`config.mk`:
```
export PLATFORM = ihp-sg13g2
export DESIGN_NAME = mips_regfile_sb
export DESIGN_NICKNAME = d
export VERILOG_FILES = /design/src/rtl/mips_regfile_sb.sv
export SDC_FILE = /design/constraint.sdc
export NUM_CORES = 2
export LEC_CHECK = 0
export BUFFER_PORTS_ARGS = -buffer_cell sg13g2_buf_2
export CAP_MARGIN = 25
export CORE_AREA = 24 24 625 628
export DETAILED_ROUTE_END_ITERATION = 6
export DIE_AREA = 0 0 649 652
export PLACE_DENSITY = 0.53
export SKIP_LAST_GASP = 1
export SYNTH_ARGS = -nofsm -noshare
export SYNTH_HDL_FRONTEND = slang
export SYNTH_SLANG_ARGS = --single-unit
```
`constraint.sdc`:
```
create_clock -name clk -period 19.2 [get_ports clk]
set_input_delay 0.96 -clock clk [delete_from_list [all_inputs] [get_ports clk]]
set_output_delay 0.96 -clock clk [all_outputs]
set_load 0.01 [all_outputs]
```
`src/rtl/mips_regfile_sb.sv`:
```
// MIPS general-purpose register file: NUM_RD registered read ports with write-through
// bypass, one write port, r0 hardwired to zero, and a pending-write scoreboard.
module mips_regfile_sb #(
   parameter int DATA_W = 32,
   parameter int ADDR_W = 5,
   parameter int NUM_RD = 2
) (
   input  logic                     clk,
   input  logic                     rst,
   input  logic                     rd_en,
   input  logic [NUM_RD*ADDR_W-1:0] rd_addr,
   output logic [NUM_RD*DATA_W-1:0] rd_data,
   output logic                     rd_valid,
   output logic [NUM_RD-1:0]        rd_hazard,
   input  logic                     wr_en,
   input  logic [ADDR_W-1:0]        wr_addr,
   input  logic [DATA_W-1:0]        wr_data,
   input  logic                     iss_en,
   input  logic [ADDR_W-1:0]        iss_addr,
   output logic [2**ADDR_W-1:0]     busy
);

   localparam int NREG = 2**ADDR_W;

   logic [NREG*DATA_W-1:0] file_flat;
   logic [NREG-1:0]        busy_reg;
   logic [NREG-1:0]        busy_next;
   logic                   rd_valid_reg;

   // Register storage; slot 0 has no storage so writes to r0 vanish.
   generate
      for (genvar gi = 0; gi < NREG; gi++) begin : g_reg
         if (gi == 0) begin : g_zero
            assign file_flat[0 +: DATA_W] = '0;
         end else begin : g_store
            logic [DATA_W-1:0] q_reg;
            always_ff @(posedge clk or posedge rst) begin
               if (rst)
                  q_reg <= '0;
               else if (wr_en && wr_addr == ADDR_W'(gi))
                  q_reg <= wr_data;
            end
            assign file_flat[gi*DATA_W +: DATA_W] = q_reg;
         end
      end
   endgenerate

   // Issue is applied after write-back so a same-cycle issue keeps the bit set.
   always_comb begin
      busy_next = busy_reg;
      if (wr_en)
         busy_next[wr_addr] = 1'b0;
      if (iss_en)
         busy_next[iss_addr] = 1'b1;
      busy_next[0] = 1'b0;
   end

   always_ff @(posedge clk or posedge rst) begin
      if (rst) begin
         busy_reg     <= '0;
         rd_valid_reg <= 1'b0;
      end else begin
         busy_reg     <= busy_next;
         rd_valid_reg <= rd_en;
      end
   end

   assign busy     = busy_reg;
   assign rd_valid = rd_valid_reg;

   generate
      for (genvar gi = 0; gi < NUM_RD; gi++) begin : g_rd
         logic [ADDR_W-1:0] addr;
         logic              bypass;
         logic [DATA_W-1:0] data_next;
         logic [DATA_W-1:0] data_reg;
         logic              hazard_next;
         logic              hazard_reg;

         assign addr   = rd_addr[gi*ADDR_W +: ADDR_W];
         assign bypass = wr_en && (wr_addr == addr);

         // Hazard uses pre-edge busy, so an issue this cycle never flags its own sources.
         always_comb begin
            data_next = file_flat[int'(addr)*DATA_W +: DATA_W];
            if (addr == '0)
               data_next = '0;
            else if (bypass)
               data_next = wr_data;
            hazard_next = (addr != '0) && busy_reg[addr] && !bypass;
         end

         always_ff @(posedge clk or posedge rst) begin
            if (rst) begin
               data_reg   <= '0;
               hazard_reg <= 1'b0;
            end else if (rd_en) begin
               data_reg   <= data_next;
               hazard_reg <= hazard_next;
            end
         end

         assign rd_data[gi*DATA_W +: DATA_W] = data_reg;
         assign rd_hazard[gi]                = hazard_reg;
      end
   endgenerate

endmodule

```
==> impl_metrics.ini <==
[status]
status = finished, violations left
violations = fanout limit

[placement]
routabilityCongestion = 0.487
port_buffers = 154
dp_hpwl_um = 237000

[floorplan]
die_w_um = 649
die_y_um = 652
coreArea_mm2 = 0.361
num_tap_cells = 0
die_area_mm2 = 0.423
start_util = 0.299
row_count = 159
ioPinCount = 156

[critical_path]
r2r_start = g_reg[13].g_store.q_reg[21]
crit_path_frequent_cell = buf_1
cp_cell_sequence = buf_2 > buf_1 > buf_1 > buf_1 > buf_1 > buf_1 > buf_1 > buf_1 > buf_1 > buf_1 > mux4_1 > a22oi_1 > nand3_1 > nand4_1 > nand2_1
critPathCaptureType = flop
ff2ff_path_depth = 5
start_kind = input port
cp_num_buf_inv = 10
startpoint = rd_addr[5]
cp_max_fo = 8
reg2reg_to = g_rd[0].data_reg[21]
required_ns = 19.51
cpMaxStageDelayCell = buf_1
critPathTopFamily = buffers and inverters
crit_arrival_ns = 4.71
worstSetupPathType = in -> reg
reg2reg_slack_ns = 17.64
slowest_delay_ns = 0.45

[synthesis]
synth_comb_area_leader = multiplexers
synth_xor_area_frac = 0.00135
postSynthCellCount = 4243
avgSynthCellArea_um2 = 25.4
syn_nets = 4300
syn_area_mm2 = 0.108
synthMuxAreaShare = 0.352
ys_seq_area_frac = 0.495
yosys.area_share.simple = 0.0471
synth_compound_area_frac = 0.0384
yosys_register_bits = 1090
yosys_warnings = 1
dominantRegCellSynth = dfrbpq_1
yosysUniqueCellTypes = 37

[flow_run]
drv_cap = 0

[cts]
ctsResizeCount = 0
cts_buffers = 186
cts_root_buffer = buf_16
cts_setup_buffers = 0
cts_buffer_depth = 4
clkLatencyLatePin_ns = 0.45
htreeDepth = 5
cts_hold_buffers = 0
tritoncts = built
clk_pin_slew_worst_paths_ns = 0.03
clock-sinks = 1090

[power_and_ir_drop]
p_sw_frac = 0.195
seq_power_share = 0.554
combinationalPowerShare = 0.124
power.density_mw_per_mm2 = 60.1
clock_power_share = 0.323
power_w = 0.00701
p_leak_nw = 16100
switchingPower_w = 0.00137
irDropWorstVdd_uv = 882
internal_power_w = 0.00563

[timing]
fin_setup_tns_ns = 0
final_max_slew_viol_count = 0
maxSlewHeadroom = 0.512
period_minus_slack_ns = 4.40
fin_skew_ns = 0.0283
fmax_mhz = 227
drv_fanout = 1
rsz0062_at_grt = false
tightest_slew_ns = 1.22
setup_viol = 0
hold_viol = 0
fin_crit_sh = 0.229

[worst_hold_path]
hold_depth = 1
min-delay-start = g_reg[13].g_store.q_reg[12]
hold_end = g_reg[13].g_store.q_reg[12]
hold_path.class = reg -> reg

[detailed_routing]
drt_iter0_markers = 3099
wl_um = 318000
routed_via_density = 8.39
drc = 0
post_drt_wl_per_cell_um = 66.1
drtPass1Iterations = 5
num_vias = 40315
final_antenna_net_count = 0

[global_route]
grt_max_degree = 17
grt_pass1_wl_um = 429000
grt_pass1_vias = 41797
grt-ovfl-total = 0
antenna_found_initial = 7
grt_usage = 0.0938

[final_layout]
layout_common_cells = 1142 x mux2_1, 1090 x dfrbpq_1, 747 x buf_1
layout.nets = 4854
drive_above_1_share = 0.0747
largest_reg_flops = 992
n_antenna_cell = 0
area_delta_synth_final_pct = 8.12
mostFrequentLayoutCell = mux2_1
routing by layer:
metal   wire length (um)  up-vias  GRT usage
Metal4             10200       46    0.00190
Metal1                 -    18416          -
Metal3            149000     1120      0.159
Metal5               749        -   0.000418
Metal2            158000    20733      0.219
cell usage after synthesis, types with 23 or more instances:
cell type  number  area share
o21ai_1       162       0.014
nand4_1        28      0.0028
buf_4         141       0.019
buf_8         108       0.024
buf_2         110      0.0092
nand3_1        74      0.0062
mux4_1        453        0.16
or4_1          23      0.0031
inv_1          30      0.0015
a221oi_1       48      0.0065
nand2_1       121      0.0081
a22oi_1       146       0.015
nor3_1         47      0.0040
nand2b_1       39      0.0033
buf_1         174       0.012
dfrbpq_1     1090        0.49
mux2_1       1142        0.19
nor2b_1        40      0.0034
nor2_1        156       0.010
worst register-to-register path: stages, from the launching register on:
cell	delay, ns
dfrbpq_1	0.20
mux4_1	0.19
mux4_1	0.21
nor2_1	0.06
nor4_1	0.59
nand2b_1	0.19
power groups by stage:
stage	sequential (W)	combinational (W)	clock (W)
floorplan	0.00392	0.000651	0
finish	0.00388	0.000867	0.00226
detailed placement	0.00390	0.000857	0
global placement	0.00389	0.000856	0
CTS	0.00388	0.000862	0.00224
global route	0.00392	0.000926	0.00232
stage by stage:
step	hold slack [ns]	setup slack [ns]	cells	util	area [um^2]
floorplan	0.265	8.88	4243	-	108000
global placement	0.311	14.38	4609	0.298	108000
detailed placement	0.321	14.39	4609	0.298	108000
CTS	0.325	14.95	4805	0.323	117000
global route	0.334	14.75	4805	0.323	117000
finish	0.326	14.80	4805	0.323	117000
final cells by class:
class / count / area, um^2
sequential: 1090 / 53400
multi-input combinational: 2583 / 47400
tie: 1 / 7.26
timing repair buffer: 901 / 6820
clock buffer: 196 / 8890
inverter: 34 / 194
fill: 22328 / 245000
cells by family (layout without fill, tap and decap cells):
family,after synthesis,after routing
other cells,1,1
simple gates,586,586
buf+inv,569,1131
mux,1595,1595
compound gates,392,392
flops,1090,1090
xor+xnor,10,10
how the worst max path moves through the flow:
stage                           end  slack (ns)  depth (start not counted)
6_report       g_rd[1].data_reg[24]       14.80                         15
5_1_grt        g_rd[1].data_reg[24]       14.75                         15
4_1_cts        g_rd[1].data_reg[24]       14.95                         15
3_5_place_dp   g_rd[1].data_reg[24]       14.39                         15
3_3_place_gp   g_rd[1].data_reg[24]       14.38                         15
2_1_floorplan              busy[10]        8.88                          1
No activity file was read; power rests on OpenSTA's default activity.
